### src/rtl/hex_display_pkg.sv
// rtl/hex_display_pkg.sv - shared seven-segment types, glyph constants and hex decoder
// Segment codes are active-low, bit order g..a (bit 6 = g, bit 0 = a).
package hex_display_pkg;

    typedef logic [6:0] seg_t;

    localparam seg_t SEG_BLANK = 7'h7F;
    // Not driven by the scanner yet; kept here so future display modes share it.
    localparam seg_t SEG_DASH  = 7'h3F;

    function automatic seg_t hex_to_seg(input logic [3:0] nibble);
        seg_t seg;
        case (nibble)
            4'h0:    seg = 7'h40;
            4'h1:    seg = 7'h79;
            4'h2:    seg = 7'h24;
            4'h3:    seg = 7'h30;
            4'h4:    seg = 7'h19;
            4'h5:    seg = 7'h12;
            4'h6:    seg = 7'h02;
            4'h7:    seg = 7'h78;
            4'h8:    seg = 7'h00;
            4'h9:    seg = 7'h10;
            4'hA:    seg = 7'h08;
            4'hB:    seg = 7'h03;
            4'hC:    seg = 7'h46;
            4'hD:    seg = 7'h21;
            4'hE:    seg = 7'h06;
            default: seg = 7'h0E;
        endcase
        return seg;
    endfunction

endpackage

### src/rtl/hex_seg_lut.sv
// rtl/hex_seg_lut.sv - combinational nibble to active-low seven-segment converter
// Ports:
//   nibble_i  in   4  hex digit value
//   seg_o     out  7  active-low segments, g..a
module hex_seg_lut
    import hex_display_pkg::*;
(
    input  logic [3:0] nibble_i,
    output seg_t       seg_o
);

    assign seg_o = hex_to_seg(nibble_i);

endmodule

### src/rtl/hex_scan_display.sv
// rtl/hex_scan_display.sv - time-multiplexed hex driver for common-anode seven-segment digits
// Ports:
//   clk_i         in   1             system clock
//   rst_i         in   1             synchronous active-high reset
//   value_i       in   4*NUM_DIGITS  packed nibbles, nibble k -> digit k
//   load_i        in   1             capture value_i/blank_i/lzs_en_i into shadows
//   blank_i       in   NUM_DIGITS    per-digit force-blank mask
//   lzs_en_i      in   1             leading-zero suppression enable
//   digit_sel_no  out  NUM_DIGITS    active-low one-hot anode enables
//   segments_no   out  7             active-low segments, g..a
//   frame_done_o  out  1             one-clock pulse when the last slot ends
module hex_scan_display
    import hex_display_pkg::*;
#(
    parameter int NUM_DIGITS   = 4,
    parameter int SCAN_DIV     = 1000,
    parameter int GUARD_CYCLES = 1
) (
    input  logic                    clk_i,
    input  logic                    rst_i,
    input  logic [4*NUM_DIGITS-1:0] value_i,
    input  logic                    load_i,
    input  logic [NUM_DIGITS-1:0]   blank_i,
    input  logic                    lzs_en_i,
    output logic [NUM_DIGITS-1:0]   digit_sel_no,
    output logic [6:0]              segments_no,
    output logic                    frame_done_o
);

    localparam int IDX_W = (NUM_DIGITS > 1) ? $clog2(NUM_DIGITS) : 1;
    localparam int CNT_W = $clog2(SCAN_DIV);

    logic [CNT_W-1:0]        prescaler_q, prescaler_d;
    logic [IDX_W-1:0]        index_q, index_d;
    logic [4*NUM_DIGITS-1:0] value_q, value_d;
    logic [NUM_DIGITS-1:0]   blank_q, blank_d;
    logic                    lzs_q, lzs_d;
    logic [NUM_DIGITS-1:0]   digit_sel_q, digit_sel_d;
    seg_t                    segments_q, segments_d;
    logic                    frame_done_q, frame_done_d;

    logic                    slot_end;
    logic                    last_digit;
    logic                    in_guard;
    logic                    zero_run;
    logic [NUM_DIGITS-1:0]   lz_mask;
    logic [3:0]              cur_nibble;
    logic                    cur_blank;
    seg_t                    cur_glyph;

    hex_seg_lut u_lut (
        .nibble_i (cur_nibble),
        .seg_o    (cur_glyph)
    );

    always_comb begin
        slot_end     = (prescaler_q == CNT_W'(SCAN_DIV - 1));
        last_digit   = (index_q == IDX_W'(NUM_DIGITS - 1));
        in_guard     = ({1'b0, prescaler_q} < (CNT_W + 1)'(GUARD_CYCLES));

        prescaler_d  = slot_end ? '0 : prescaler_q + CNT_W'(1);
        index_d      = index_q;
        if (slot_end) begin
            index_d = last_digit ? '0 : index_q + IDX_W'(1);
        end
        frame_done_d = slot_end && last_digit;

        value_d = value_q;
        blank_d = blank_q;
        lzs_d   = lzs_q;
        if (load_i) begin
            value_d = value_i;
            blank_d = blank_i;
            lzs_d   = lzs_en_i;
        end

        // Walk down from the top digit: a digit is suppressed only while
        // every nibble from the top down to it is zero. Digit 0 never is.
        lz_mask  = '0;
        zero_run = lzs_q;
        for (int k = NUM_DIGITS - 1; k >= 1; k--) begin
            zero_run   = zero_run && (value_q[k*4 +: 4] == 4'h0);
            lz_mask[k] = zero_run;
        end

        cur_nibble  = 4'h0;
        cur_blank   = 1'b0;
        digit_sel_d = '1;
        for (int k = 0; k < NUM_DIGITS; k++) begin
            if (index_q == IDX_W'(k)) begin
                cur_nibble = value_q[k*4 +: 4];
                cur_blank  = blank_q[k] || lz_mask[k];
                if (!in_guard) begin
                    digit_sel_d[k] = 1'b0;
                end
            end
        end

        segments_d = cur_blank ? SEG_BLANK : cur_glyph;
    end

    always_ff @(posedge clk_i) begin
        if (rst_i) begin
            prescaler_q  <= '0;
            index_q      <= '0;
            value_q      <= '0;
            blank_q      <= '0;
            lzs_q        <= 1'b0;
            digit_sel_q  <= '1;
            segments_q   <= SEG_BLANK;
            frame_done_q <= 1'b0;
        end else begin
            prescaler_q  <= prescaler_d;
            index_q      <= index_d;
            value_q      <= value_d;
            blank_q      <= blank_d;
            lzs_q        <= lzs_d;
            digit_sel_q  <= digit_sel_d;
            segments_q   <= segments_d;
            frame_done_q <= frame_done_d;
        end
    end

    assign digit_sel_no = digit_sel_q;
    assign segments_no  = segments_q;
    assign frame_done_o = frame_done_q;

endmodule

### config.mk
export PLATFORM = ihp-sg13g2
export DESIGN_NAME = hex_scan_display
export DESIGN_NICKNAME = d
export VERILOG_FILES = /design/src/rtl/hex_display_pkg.sv /design/src/rtl/hex_seg_lut.sv /design/src/rtl/hex_scan_display.sv
export SDC_FILE = /design/constraint.sdc
export NUM_CORES = 1
export LEC_CHECK = 0
export BUFFER_PORTS_ARGS = -buffer_cell sg13g2_buf_2
export CAP_MARGIN = 20
export CORE_ASPECT_RATIO = 1.4
export CORE_UTILIZATION = 50
export CTS_CLUSTER_DIAMETER = 100
export DETAILED_ROUTE_END_ITERATION = 8
export PLACE_DENSITY = 0.8
export SLEW_MARGIN = 10
export SYNTH_ARGS = -nofsm -noshare
export SYNTH_HDL_FRONTEND = slang
export SYNTH_SLANG_ARGS = --single-unit
export TNS_END_PERCENT = 10
### constraint.sdc
create_clock -name clk_i -period 1.2 [get_ports clk_i]
set_clock_uncertainty 0.1 [all_clocks]
set_input_delay 0.06 -clock clk_i [delete_from_list [all_inputs] [get_ports clk_i]]
set_output_delay 0.06 -clock clk_i [all_outputs]
set_load 0.05 [all_outputs]
# == Word-level counts from Yosys, hierarchy flattened ==
# Memories as Yosys holds them, arrays and structs flattened. A register that Yosys moved wholly into a read port is not among the register bits.
# Cells that the tools add are included.
# word_totals
output_inout_bits,12
ff_bits,38
romBits,112
word_cells,49
inputBits,24
memories,1
# classes
addsub,2
eq_ne,4
bitwise,4
muxes,10
magnitude_cmp,1
n_reduce_logical,17
# mem_list
memory,depth,word_bits,read_ports,rd_ports_with_merged_regs,write_ports,line_no,source
(no name shown),16,7,1,1,0,hex_display_pkg.sv:13,case (nibble)
# ops
cell,count
$mux 4,4
$logic_not 4->1,3
$reduce_or 2->1,6
$add 10x1->10 const B,1
$eq 10x10->1 const B,1
$lt 10x1->1 const B,1
$mux 1,5
$eq 2x2->1 const B,2
$logic_and 1x1->1,4
$not 1->1,4
$logic_or 1x1->1,3
$add 2x1->2 const B,1
$eq 2x1->1 const B,1
$logic_not 2->1,1
$mux 2,1

# == Longest topological paths before layout ==
# Gate-level depths: netlist (run 1).
# depth
ltp_word,9
mapped_depth,8
ltp_nobuf,5

# == Hierarchy ==
# From an unflattened synthesis (run 1), not the netlist that was laid out.
# hier_totals
hier_cells,237
hier_area_um2,4174.9
# by_module_without_submodules
module,area_each_um2,cells_per_inst,seq_area_each_um2,n_inst
hex_scan_display,3732.2,198,2204.5,1
hex_seg_lut,442.6,39,0.0,1

# == Least setup slack after synthesis (run 1) ==
# No wires, ideal clock.
# synth_timing
path_kind,register -> register
startpoint,reg index_q[1]
endpoint,"reg segments_q[1], in the netlist segments_no[1]"
required_time_ps,981
slack_ps,105
stages_incl_launch_ff,7
setup_ps,119
n_path_buf,1
period_less_slack_ps,1095
arrival_time_ps,876
cell_sequence,dfrbpq_1 -> buf_2 -> mux4_1 -> nor2_2 -> xnor2_1 -> nand2_1 -> nand3_1
# synth_between
elab_chain_cells,6
word_cells_on_any_way,13
cone_classes,eq/ne: 3; mux: 8; reduce/logical: 2
# synth_rtl
item,line_no,source
start: declaration,hex_scan_display.sv:34,"logic [IDX_W-1:0] index_q, index_d;"
start signal: assignment,hex_scan_display.sv:114,index_q <= index_d;
$logic_not 2->1,hex_scan_display.sv:90,if (index_q == IDX_W'(k)) begin
$mux 1 (4 in series),hex_scan_display.sv:90,
$reduce_or 2->1 (no source line),--,
end: declaration,hex_scan_display.sv:39,"seg_t segments_q, segments_d;"
# Parallel ways exist; a longest one is shown, timed or not.
# A chain may end at the register's enable or synchronous reset.

# == Worst setup path in the final report (run 1) ==
# layout_timing
startpoint,reg index_q[0]
endpoint,"reg segments_q[0], in the netlist segments_no[0]"
# Same word-level chain as after synthesis.

==> results of run 1 <==
==> routing by layer <==
layer,wire [um],track usage
Metal4,195,0
Metal2,3915,0.1803
Metal3,2383,0.08387
Metal5,0,0
==> flip-flops by register name, summed over array words and instances (netlist names) <==
| name | count |
|---|---|
| value_q | 16 |
| prescaler_q | 10 |
| segments_no | 7 |
| blank_q | 4 |
| digit_sel_no | 4 |
| index_q | 2 |
| frame_done_o | 1 |
| lzs_q | 1 |
==> Yosys cell counts, drive strengths merged, types with 3 or more instances <==
cell    number
xnor2        6
a21oi       23
a22oi        3
o21ai        4
dfrbpq      45
xor2         6
mux4         5
nor4         6
nor2b        6
buf         15
nor2        15
nand3       11
nand2b      28
nand2       35
==> power groups by stage <==
| stage | Sequential [W] | Clock, W | Combinational (W) |
|---|---|---|---|
| final | 0.00210 | 0.000595 | 0.000297 |
| after detailed placement | 0.00212 | 0 | 0.000241 |
| after CTS | 0.00210 | 0.000623 | 0.000292 |
| after global routing | 0.00210 | 0.000669 | 0.000327 |
| after floorplan | 0.00216 | 0 | 0.000136 |
| after global placement | 0.00212 | 0 | 0.000235 |
==> path summary, 6_finish.rpt <==
kind               from             end  slack, ns  cells past startpoint
max reg2reg  index_q[0]  segments_no[0]       0.05                      6
min reg2reg  blank_q[0]      blank_q[0]       0.21                      2
max          index_q[0]  segments_no[0]       0.05                      6
min              load_i      blank_q[0]       0.02                      3
==> through the flow <==
| stage | setup TNS [ns] | cells | hold WS (ns) | area [um2] | setup WS (ns) |
|---|---|---|---|---|---|
| after floorplan | 0 | 267 | 0.06576 | 4347 | 0.1055 |
| after global placement | 0 | 314 | 0.1358 | 4685 | 0.007941 |
| after detailed placement | -0.03028 | 314 | 0.1390 | 4685 | -0.02129 |
| after CTS | 0 | 353 | 0.007966 | 5245 | 0.03454 |
| after global routing | 0 | 354 | 0.01118 | 5265 | 0.001180 |
| final | 0 | 354 | 0.01535 | 5265 | 0.04674 |
==> cell type report <==
cell class / count / area [um2] / area share
clock buffer: 9 / 130.6 / 0.02481
sequential: 45 / 2206 / 0.4190
clock inverter: 3 / 16.33 / 0.003101
inverter: 2 / 10.89 / 0.002068
timing repair buffer: 90 / 941.7 / 0.1788
multi-input combinational: 160 / 1633 / 0.3101
tie: 45 / 326.6 / 0.06203
==> worst max-delay path, stage by stage, from the launching register on <==
cell and delay (ns):
sg13g2_dfrbpq_2 0.22, sg13g2_buf_1 0.10, sg13g2_mux4_1 0.26, sg13g2_buf_2 0.13, sg13g2_nor2b_2 0.07, sg13g2_nand3_1 0.09
sg13g2_nand4_1 0.06
==> repair_timing <==
action / 4_1_cts / 5_1_grt
setup endpoints to repair: 2 / 5
setup buffers: 5 / 1
gates cloned: 0 / 0
gates resized for setup: 1 / 5
hold buffers: 22 / 0
hold endpoints to repair: 24 / 0
pin swaps: 1 / 1
==> cells by family (layout without fill, tap and decap cells) <==
group / after synthesis / after routing / synth area share
mux: 5 / 5 / 0.04730
buf+inv: 17 / 104 / 0.04730
xor+xnor: 12 / 12 / 0.04324
flops: 45 / 45 / 0.5473
other cells: 1 / 45 / 0.001802
simple gates: 113 / 113 / 0.2442
compound gates: 30 / 30 / 0.06889
==> metrics.log, run 1 <==
INFO  metric grt-ovfl-total = 0
INFO  metric swShare = 0.1637
INFO  metric antenna_diode_count = 0
INFO  metric layout.core_utilization = 0.6846
INFO  metric antenna_found_initial = 0
INFO  metric grtUsageTotal = 0.06278
INFO  metric grt_max_degree = 9
INFO  metric clock.fmax = ~870 MHz
INFO  metric route.vias.total = around 1800
INFO  metric clock_tree.buffer_depth = 2
INFO  metric gpl.final_weighted_congestion = between 0.4 and 0.5
INFO  metric pwr_density_cell = around 570 nW/um2
INFO  metric critPathKind = reg -> reg
INFO  metric route.antenna.remaining_nets = 0
INFO  metric ioPinCount = 36
INFO  metric internal_power = ~0.0025 W
INFO  metric grt_pass1_wl = around 11000 um
INFO  metric htree_depth = 3
INFO  metric vias_per_cell = 5.048
INFO  metric starting_density = 0.5237
INFO  metric worst-path-max-fanout = 7
INFO  metric setup_viol = 0
INFO  metric well_taps = 0
INFO  metric yosys.cell_types.count = 27
INFO  metric p_seq_frac = 0.702
INFO  metric clkSinkCount = 45
INFO  metric max-vdd-ir-drop = 0.005593 V
INFO  metric placement_rows = 27
INFO  metric share_of_power_burned_in_combinational_logic = 0.099
INFO  metric synth_top_cell_area_share = 0.5473
INFO  metric postSynth.topFlopCell = sg13g2_dfrbpq_1
INFO  metric area_growth = 30.72%
INFO  metric synth_cells = around 220
INFO  metric post-route-drc-count = 0
INFO  metric drt_pre_antenna_iters = 4
INFO  metric cts_inserted_buffers = 9
INFO  metric syn-mean-instance-area = about 18 um2
INFO  metric leakage = ~180 nW
INFO  metric filler_cell_count = 386
INFO  metric layout.cells.most_common = sg13g2_tiehi
INFO  metric most-common-layout-cells = sg13g2_tiehi (45), sg13g2_dfrbpq_1 (44), sg13g2_buf_2 (40), sg13g2_nand2_1 (35), sg13g2_nand2b_1 (28)
INFO  metric worstPathArrival = 1.16 ns
INFO  metric slew_viol_final = 0
INFO  metric num-nets-final = 377
INFO  metric crit_path_start_kind = flip-flop
INFO  metric die_h = 141.2 um
INFO  metric switchingPower = just under 0.0005 W
INFO  metric routedWlPerCell = between 15 and 20 um
INFO  metric place.port_buffers = 35
INFO  metric drive_gt1_frac = 0.1554
INFO  metric netlist.top_cell.by_area = sg13g2_dfrbpq_1
INFO  metric netlist_top_cells_area = sg13g2_dfrbpq_1 (55%), sg13g2_nand2_1 (6.3%), sg13g2_nand2b_1 (6.3%)
INFO  metric clk_transition_reported_paths = around 0.04 ns
INFO  metric hold_violations = 0
INFO  metric clk_latency = between 0.2 and 0.25 ns
INFO  metric chipWidth = 110.9 um
INFO  metric endpoint_kind = flip-flop
INFO  metric worst_ep_required_time = between 1 and 1.5 ns
INFO  metric mappedNetlistArea = a little over 4000 um2
INFO  metric fanout_violations = 0
INFO  metric wirelength = 6494 um
INFO  metric cts_root_buf = sg13g2_buf_4
INFO  metric max_slew.worst_pin.slew = ~0.23 ns
INFO  metric rsz0062_at_grt = no
INFO  metric ys_warn_count = 1
INFO  metric p_total = 0.002992 W
INFO  metric outcome = complete, no violations
INFO  metric min_period_over_period = 0.9610
INFO  metric yosys_register_bits = 45
INFO  metric yosysSeqAreaShare = 0.5473
INFO  metric min-delay-path-class = in -> reg
INFO  metric drt_iter0_markers = 176
INFO  metric hpwlAfterDp = roughly 4800 um
INFO  metric final.min_clock_period = between 1 and 1.5 ns
INFO  metric power_frac_clock = 0.199
INFO  metric drv.max_cap_violation_count = 0
INFO  metric tritoncts = built
INFO  metric max_slew_margin = 0.9096
INFO  metric die-area = roughly 16000 um2
INFO  metric core_area = 7691 um2
INFO  metric grt_pass1_vias = approximately 1800
Power figures use the tool's default switching activity.
==> run 2, diff against run 1 <==
--- a/config.mk
+++ b/config.mk
@@ -12,7 +12,7 @@
 export CTS_CLUSTER_DIAMETER = 100
 export DETAILED_ROUTE_END_ITERATION = 8
 export PLACE_DENSITY = 0.8
-export SLEW_MARGIN = 10
+export RECOVER_POWER = 100
 export SYNTH_ARGS = -nofsm -noshare
 export SYNTH_HDL_FRONTEND = slang
 export SYNTH_SLANG_ARGS = --single-unit
==> run 2 against run 1 <==
Net effect:
- sequential share of layout area up 0.19 points
- clock-buffer cell count did not move
- largest power group unchanged
- critical path depth is the same
- register-to-register slack is essentially flat
- routed wire length shrank 0.29%
==> metrics.log, run 2 (synthesis results as in run 1) <==
INFO  metric post-route-drc-count = 0 (unchanged)
INFO  metric clk_latency = 0.23 ns (about the same)
INFO  metric die-area = 15650 um2 (unchanged)
INFO  metric fanout_violations = 0 (unchanged)
INFO  metric worstPathArrival = 1.16 ns (about the same)
INFO  metric critical_path.n_buffers_inverters = 2 (unchanged)
INFO  metric metal3RoutedLength = 2408 um (was 2383 um)
INFO  metric route.vias.total = 1787 (unchanged)
INFO  metric placement_rows = 27 (unchanged)
INFO  metric grt_pass1_vias = 1820 (unchanged)
INFO  metric final.min_clock_period = 1.150 ns (was 1.153 ns)
INFO  metric htree_depth = 3 (unchanged)
INFO  metric crit_path_start_kind = flip-flop (unchanged)
INFO  metric drt_iter0_markers = 168 (was 176)
INFO  metric post-place-cells = 314 (unchanged)
INFO  metric pwr_density_cell = 569.8 nW/um2 (was 568.2 nW/um2)
INFO  metric cp_top_family = multiplexers (unchanged)
INFO  metric well_taps = 0 (unchanged)
INFO  metric drive_gt1_frac = 0.1186 (was 0.1554)
INFO  metric drv.max_cap_violation_count = 0 (unchanged)
INFO  metric core_area = 7691 um2 (unchanged)
INFO  metric place_worst_setup_slack = -0.02129 ns (unchanged)
INFO  metric grt_max_degree = 9 (unchanged)
INFO  metric route.antenna.remaining_nets = 0 (unchanged)
INFO  metric place.port_buffers = 35 (unchanged)
INFO  metric wirelength = 6475 um (was 6494 um)
INFO  metric routedWlPerCell = 18.29 um (was 18.34 um)
INFO  metric critPathKind = reg -> reg (unchanged)
INFO  metric largest_reg_flops = 16 (unchanged)
INFO  metric gpl.final_weighted_congestion = 0.4859 (unchanged)
INFO  metric chipWidth = 110.9 um (unchanged)
INFO  metric worst_path_largest_cell_delay = 0.26 ns (about the same)
INFO  metric vias_per_cell = 5.048 (unchanged)
INFO  metric worst_ep_required_time = 1.21 ns (about the same)
INFO  metric clock.fmax = 869.5 MHz (was 867.1 MHz)
INFO  metric hpwlAfterDp = 4798 um (unchanged)
INFO  metric tns = 0 ns (unchanged)
INFO  metric most-common-layout-cells = sg13g2_tiehi (45), sg13g2_dfrbpq_1 (44), sg13g2_buf_1 (40), sg13g2_nand2_1 (35), sg13g2_nand2b_1 (28) (was sg13g2_tiehi (45), sg13g2_dfrbpq_1 (44), sg13g2_buf_2 (40), sg13g2_nand2_1 (35), sg13g2_nand2b_1 (28))
INFO  metric antenna_found_initial = 0 (unchanged)
INFO  metric max-vdd-ir-drop = 0.005604 V (was 0.005593 V)
INFO  metric ioPinCount = 36 (unchanged)
INFO  metric area_growth = 30.14% (was 30.72%)
INFO  metric leakage = 179.2 nW (was 178.1 nW)
INFO  metric antenna_diode_count = 0 (unchanged)
INFO  metric drt_pre_antenna_iters = 4 (unchanged)
INFO  metric cts_root_buf = sg13g2_buf_4 (unchanged)
INFO  metric timing.critical_path.cells = buf_1, mux4_1, buf_2, nor2b_2, nand3_1, nand4_1 (unchanged)
INFO  metric max_slew.worst_pin.slew = 0.2268 ns (was 0.2266 ns)
INFO  metric min_period_over_period = 0.9584 (was 0.9610)
INFO  metric reg2reg_slack = 0.05 ns (about the same)
INFO  metric clk_transition_reported_paths = 0.04 ns (about the same)
INFO  metric outcome = complete, no violations (unchanged)
INFO  metric die_h = 141.2 um (unchanged)
INFO  metric grt-ovfl-total = 0 (unchanged)
INFO  metric slew_viol_final = 0 (unchanged)
INFO  metric tritoncts = built (unchanged)
INFO  metric grtUsageTotal = 0.06278 (unchanged)
INFO  metric min-delay-path-class = in -> reg (unchanged)
INFO  metric layout.cells.most_common = sg13g2_tiehi (unchanged)
INFO  metric max_slew_margin = 0.9096 (about the same)
INFO  metric postLayoutSetupSlackWorst = 0.04994 ns (was 0.04674 ns)
INFO  metric starting_density = 0.5237 (unchanged)
INFO  metric p_total = 0.002987 W (was 0.002992 W)
INFO  metric setup_viol = 0 (unchanged)
INFO  metric largest_register = value_q (unchanged)
INFO  metric endpoint_kind = flip-flop (unchanged)
INFO  metric grt_pass1_wl = 10760 um (unchanged)
INFO  metric clock_tree.buffer_depth = 2 (unchanged)
INFO  metric detail_route.wirelength.metal2 = 3901 um (was 3915 um)
INFO  metric layoutNonFillerInstCount = 354 (unchanged)
INFO  metric critical-path-slowest-cell = sg13g2_mux4_1 (unchanged)
INFO  metric hold_violations = 0 (unchanged)
INFO  metric cts_inserted_buffers = 9 (unchanged)
INFO  metric worst-path-max-fanout = 7 (unchanged)
INFO  metric clkSinkCount = 45 (unchanged)
INFO  metric rsz0062_at_grt = no (unchanged)
INFO  metric num-nets-final = 377 (unchanged)
INFO  metric wl_metal4 = 165 um (was 195 um)
## run 2: changes by cell type in the layout (fill, tap and decap cells not counted)
cell	change
sg13g2_buf_1	+13
sg13g2_buf_2	-13
## run 2: what timing repair did
action                                 4_1_cts  5_1_grt
setup buffers                                5        1
hold buffers                                22        0
cloned                                       0        0
setup endpoints to repair                    2        5
endpoints found under the hold margin       24        0
gates resized for setup                      1        5
pin swaps                                    1        1
## run 2: tightest hold or removal path, cell delays in order
cell and delay [ns]:
sg13g2_buf_2 0.10, sg13g2_nand2b_1 0.09, sg13g2_a21oi_1 0.05
## run 2: final timing paths
check                        end  cells after the start       start
setup / recovery  segments_no[0]                      6  index_q[0]
hold / removal        blank_q[0]                      3      load_i
setup reg to reg  segments_no[0]                      6  index_q[0]
hold reg to reg       blank_q[0]                      2  blank_q[0]
## run 2: through the flow
step                        util  hold WS [ns]  instance area [um2]
after floorplan                -       0.06576                 4347
after global placement    0.6091        0.1358                 4685
after detailed placement  0.6091        0.1390                 4685
after CTS                 0.6820      0.007966                 5245
after global routing      0.6815       0.01118                 5242
final                     0.6815       0.01456                 5242
## run 2: metal layers
layer,GRT usage,share of wire
Metal2,0.1803,0.60
Metal3,0.08387,0.37
Metal4,0,0.025
Metal5,0,0
## run 2: report_power, final
part / internal (W) / total [W] / switching, W
Clock: 0.000283 / 0.000596 / 0.000314
Sequential: 0.00207 / 0.00210 / 0.0000259
Combinational: 0.000140 / 0.000292 / 0.000152
## run 2: layout make-up
class / instances / area [um2]
flip-flops and latches: 45 / 2206
clock inverters: 3 / 16.33
repair buffers: 90 / 918.1
clock buffers: 9 / 130.6
multi-input cells: 160 / 1633
fillers: 386 / 2449
tie cells: 45 / 326.6
inverters: 2 / 10.89
==> run 3, diff against run 2 <==
==> constraint.sdc (replaced) <==
create_clock -name clk_i -period 1.08 [get_ports clk_i]
set_clock_uncertainty 0.1 [all_clocks]
set_input_delay 0.054 -clock clk_i [delete_from_list [all_inputs] [get_ports clk_i]]
set_output_delay 0.054 -clock clk_i [all_outputs]
set_load 0.05 [all_outputs]
==> run 3 against run 2 <==
Net effect:
- the run now ends with setup timing unresolved
- first-iteration DRC count shrank 24%
- register-to-register slack worse by 0.11 ns
- critical path depth unchanged
- global-route usage is 0.39 points higher
- critical path type unchanged
- largest power group unchanged
==> metrics.log, run 3 (synthesis results as in run 1) <==
INFO  metric layout.cells.most_common = sg13g2_buf_1 (was sg13g2_tiehi)
INFO  metric postLayoutSetupSlackWorst = -0.06367 ns (was 0.04994 ns)
INFO  metric grt_max_degree = 9 (unchanged)
INFO  metric reg2reg_from = index_q[0] (unchanged)
INFO  metric slew_viol_final = 0 (unchanged)
INFO  metric ioPinCount = 36 (unchanged)
INFO  metric hold_violations = 0 (unchanged)
INFO  metric place_worst_setup_slack = -0.07972 ns (was -0.02129 ns)
INFO  metric detail_route.wirelength.metal2 = 4444 um (was 3901 um)
INFO  metric reg2reg_slack = -0.06 ns (was 0.05 ns)
INFO  metric route.vias.total = 1899 (was 1787)
INFO  metric most-common-layout-cells = sg13g2_buf_1 (54), sg13g2_tiehi (45), sg13g2_dfrbpq_1 (41), sg13g2_nand2_1 (35), sg13g2_nand2b_1 (28) (was sg13g2_tiehi (45), sg13g2_dfrbpq_1 (44), sg13g2_buf_1 (40), sg13g2_nand2_1 (35), sg13g2_nand2b_1 (28))
INFO  metric p_total = 0.003344 W (was 0.002987 W)
INFO  metric largest_reg_flops = 16 (unchanged)
INFO  metric clk_latency = 0.22 ns (was 0.23 ns)
INFO  metric cp_top_family = multiplexers (unchanged)
INFO  metric grt_pass1_vias = 1850 (was 1820)
INFO  metric tns = -0.3940 ns (was 0 ns)
INFO  metric largest_register = value_q (unchanged)
INFO  metric worst_r2r_path_depth = 6 (unchanged)
INFO  metric worst-path-max-fanout = 6 (was 7)
INFO  metric crit_path_start_kind = flip-flop (unchanged)
INFO  metric gpl.final_weighted_congestion = 0.4852 (was 0.4859)
INFO  metric worst_ep_required_time = 1.09 ns (was 1.21 ns)
INFO  metric grt-ovfl-total = 0 (unchanged)
INFO  metric placement_rows = 27 (unchanged)
INFO  metric min-delay-start = load_i (unchanged)
INFO  metric clk_transition_reported_paths = 0.04 ns (about the same)
INFO  metric cts_inserted_buffers = 9 (unchanged)
INFO  metric setup_viol = 7 (was 0)
INFO  metric cts_root_buf = sg13g2_buf_4 (unchanged)
INFO  metric max_slew.worst_pin.slew = 0.2367 ns (was 0.2268 ns)
INFO  metric place.port_buffers = 35 (unchanged)
INFO  metric antenna_diode_count = 0 (unchanged)
INFO  metric clock.fmax = 874.4 MHz (was 869.5 MHz)
INFO  metric post-route-drc-count = 0 (unchanged)
INFO  metric drv.max_cap_violation_count = 0 (unchanged)
INFO  metric wirelength = 7236 um (was 6475 um)
INFO  metric num-nets-final = 393 (was 377)
INFO  metric worstPathArrival = 1.15 ns (was 1.16 ns)
INFO  metric endpoint_kind = flip-flop (unchanged)
INFO  metric well_taps = 0 (unchanged)
INFO  metric antenna_found_initial = 0 (unchanged)
INFO  metric drive_gt1_frac = 0.1378 (was 0.1186)
INFO  metric die_h = 141.2 um (unchanged)
INFO  metric wl_metal4 = 357 um (was 165 um)
INFO  metric outcome = finished, violations left (was complete, no violations)
INFO  metric worst_path_largest_cell_delay = 0.26 ns (about the same)
INFO  metric metal3RoutedLength = 2435 um (was 2408 um)
INFO  metric tritoncts = built (unchanged)
INFO  metric htree_depth = 3 (unchanged)
INFO  metric starting_density = 0.5237 (unchanged)
INFO  metric routedWlPerCell = 19.56 um (was 18.29 um)
INFO  metric die-area = 15650 um2 (unchanged)
INFO  metric vias_per_cell = 5.132 (was 5.048)
INFO  metric drt_pre_antenna_iters = 4 (unchanged)
INFO  metric layoutNonFillerInstCount = 370 (was 354)
INFO  metric rsz0062_at_grt = yes (was no)
INFO  metric max_slew_margin = 0.9056 (was 0.9096)
INFO  metric post-place-cells = 331 (was 314)
INFO  metric grt_pass1_wl = 11320 um (was 10760 um)
INFO  metric holdPathStages = 4 (was 3)
INFO  metric critPathKind = reg -> reg (unchanged)
INFO  metric worstHoldEndpoint = value_q[12] (was blank_q[0])
INFO  metric drt_iter0_markers = 127 (was 168)
INFO  metric clkSinkCount = 45 (unchanged)
INFO  metric clock_tree.buffer_depth = 2 (unchanged)
INFO  metric area_growth = 35.27% (was 30.14%)
INFO  metric critical_path.n_buffers_inverters = 2 (unchanged)
INFO  metric r2r_end = segments_no[6] (was segments_no[0])
INFO  metric hpwlAfterDp = 5265 um (was 4798 um)
INFO  metric min-delay-path-class = in -> reg (unchanged)
INFO  metric min_period_over_period = 1.059 (was 0.9584)
INFO  metric critical-path-slowest-cell = sg13g2_mux4_1 (unchanged)
INFO  metric leakage = 170.7 nW (was 179.2 nW)
INFO  metric route.antenna.remaining_nets = 0 (unchanged)
INFO  metric failed_checks = setup timing
INFO  metric timing.critical_path.cells = buf_2, mux4_1, buf_4, o21ai_1, nand2b_1, nand3_1 (was buf_1, mux4_1, buf_2, nor2b_2, nand3_1, nand4_1)
INFO  metric max-vdd-ir-drop = 0.005266 V (was 0.005604 V)
INFO  metric final.min_clock_period = 1.144 ns (was 1.150 ns)
INFO  metric chipWidth = 110.9 um (unchanged)
INFO  metric pwr_density_cell = 613.8 nW/um2 (was 569.8 nW/um2)
INFO  metric filler_cell_count = 367 (was 386)
INFO  metric grtUsageTotal = 0.06663 (was 0.06278)
INFO  metric fanout_violations = 0 (unchanged)
INFO  metric core_area = 7691 um2 (unchanged)
## run 3: cell types whose count changed in the layout (fill, tap and decap cells not counted), moves of 2 or more
cell	before	now
sg13g2_nor4_1	6	2
sg13g2_buf_2	27	25
sg13g2_buf_8	1	3
sg13g2_dfrbpq_1	44	41
sg13g2_buf_4	9	11
sg13g2_buf_1	40	54
sg13g2_dfrbpq_2	1	4
sg13g2_nor4_2	0	4
## run 3: stage by stage
stage	cell area [um2]	hold WS (ns)	utilization
finish	5449	0.04630	0.7084
global route	5449	0.04436	0.7084
CTS	5414	0.03279	0.7039
detailed placement	4828	0.1296	0.6277
global placement	4828	0.1240	0.6277
floorplan	4353	0.05976	-
## run 3: worst max path at each step
stage | from | endpoint | slack, ns | cells past startpoint
after floorplan | index_q[1] | segments_no[1] | 0.0008 | 6
after global placement | index_q[0] | segments_no[1] | -0.06 | 6
after detailed placement | index_q[0] | segments_no[3] | -0.08 | 4
after CTS | index_q[0] | segments_no[5] | -0.04 | 6
after global routing | index_q[0] | segments_no[2] | -0.13 | 6
final | index_q[0] | segments_no[6] | -0.06 | 6
## run 3: worst min-delay path, cell delays in order
cell	delay [ns]
sg13g2_buf_2	0.10
sg13g2_buf_1	0.09
sg13g2_nand2_1	0.04
sg13g2_a21oi_1	0.05
## run 3: timing repair
item	in CTS	in global routing
endpoints found under the hold margin	25	0
hold buffers	22	0
setup endpoints to repair	9	14
setup buffers	3	2
gates resized for setup	8	9
pin swaps	4	7
## run 3: final cells by class
class | count | area (um2) | share of cell area
multi-input combinational | 160 | 1675 | 0.3074
inverter | 2 | 10.89 | 0.001998
clock inverter | 3 | 16.33 | 0.002997
sequential | 45 | 2212 | 0.4059
timing repair buffer | 106 | 1078 | 0.1978
clock buffer | 9 | 130.6 | 0.02398
tie | 45 | 326.6 | 0.05994
## run 3: power by group
| group | switching, W | internal, W |
|---|---|---|
| Combinational | 0.000176 | 0.000168 |
| Clock | 0.000349 | 0.000314 |
| Sequential | 0.0000316 | 0.00230 |
| Total | 0.000557 | 0.00279 |
## run 3: metal layers
metal	part of all wire	vias to the layer above	GRT usage
Metal3	0.34	45	0.08111
Metal1	-	1042	-
Metal2	0.61	812	0.2011
Metal5	0	-	0
Metal4	0.049	0	0.0009308
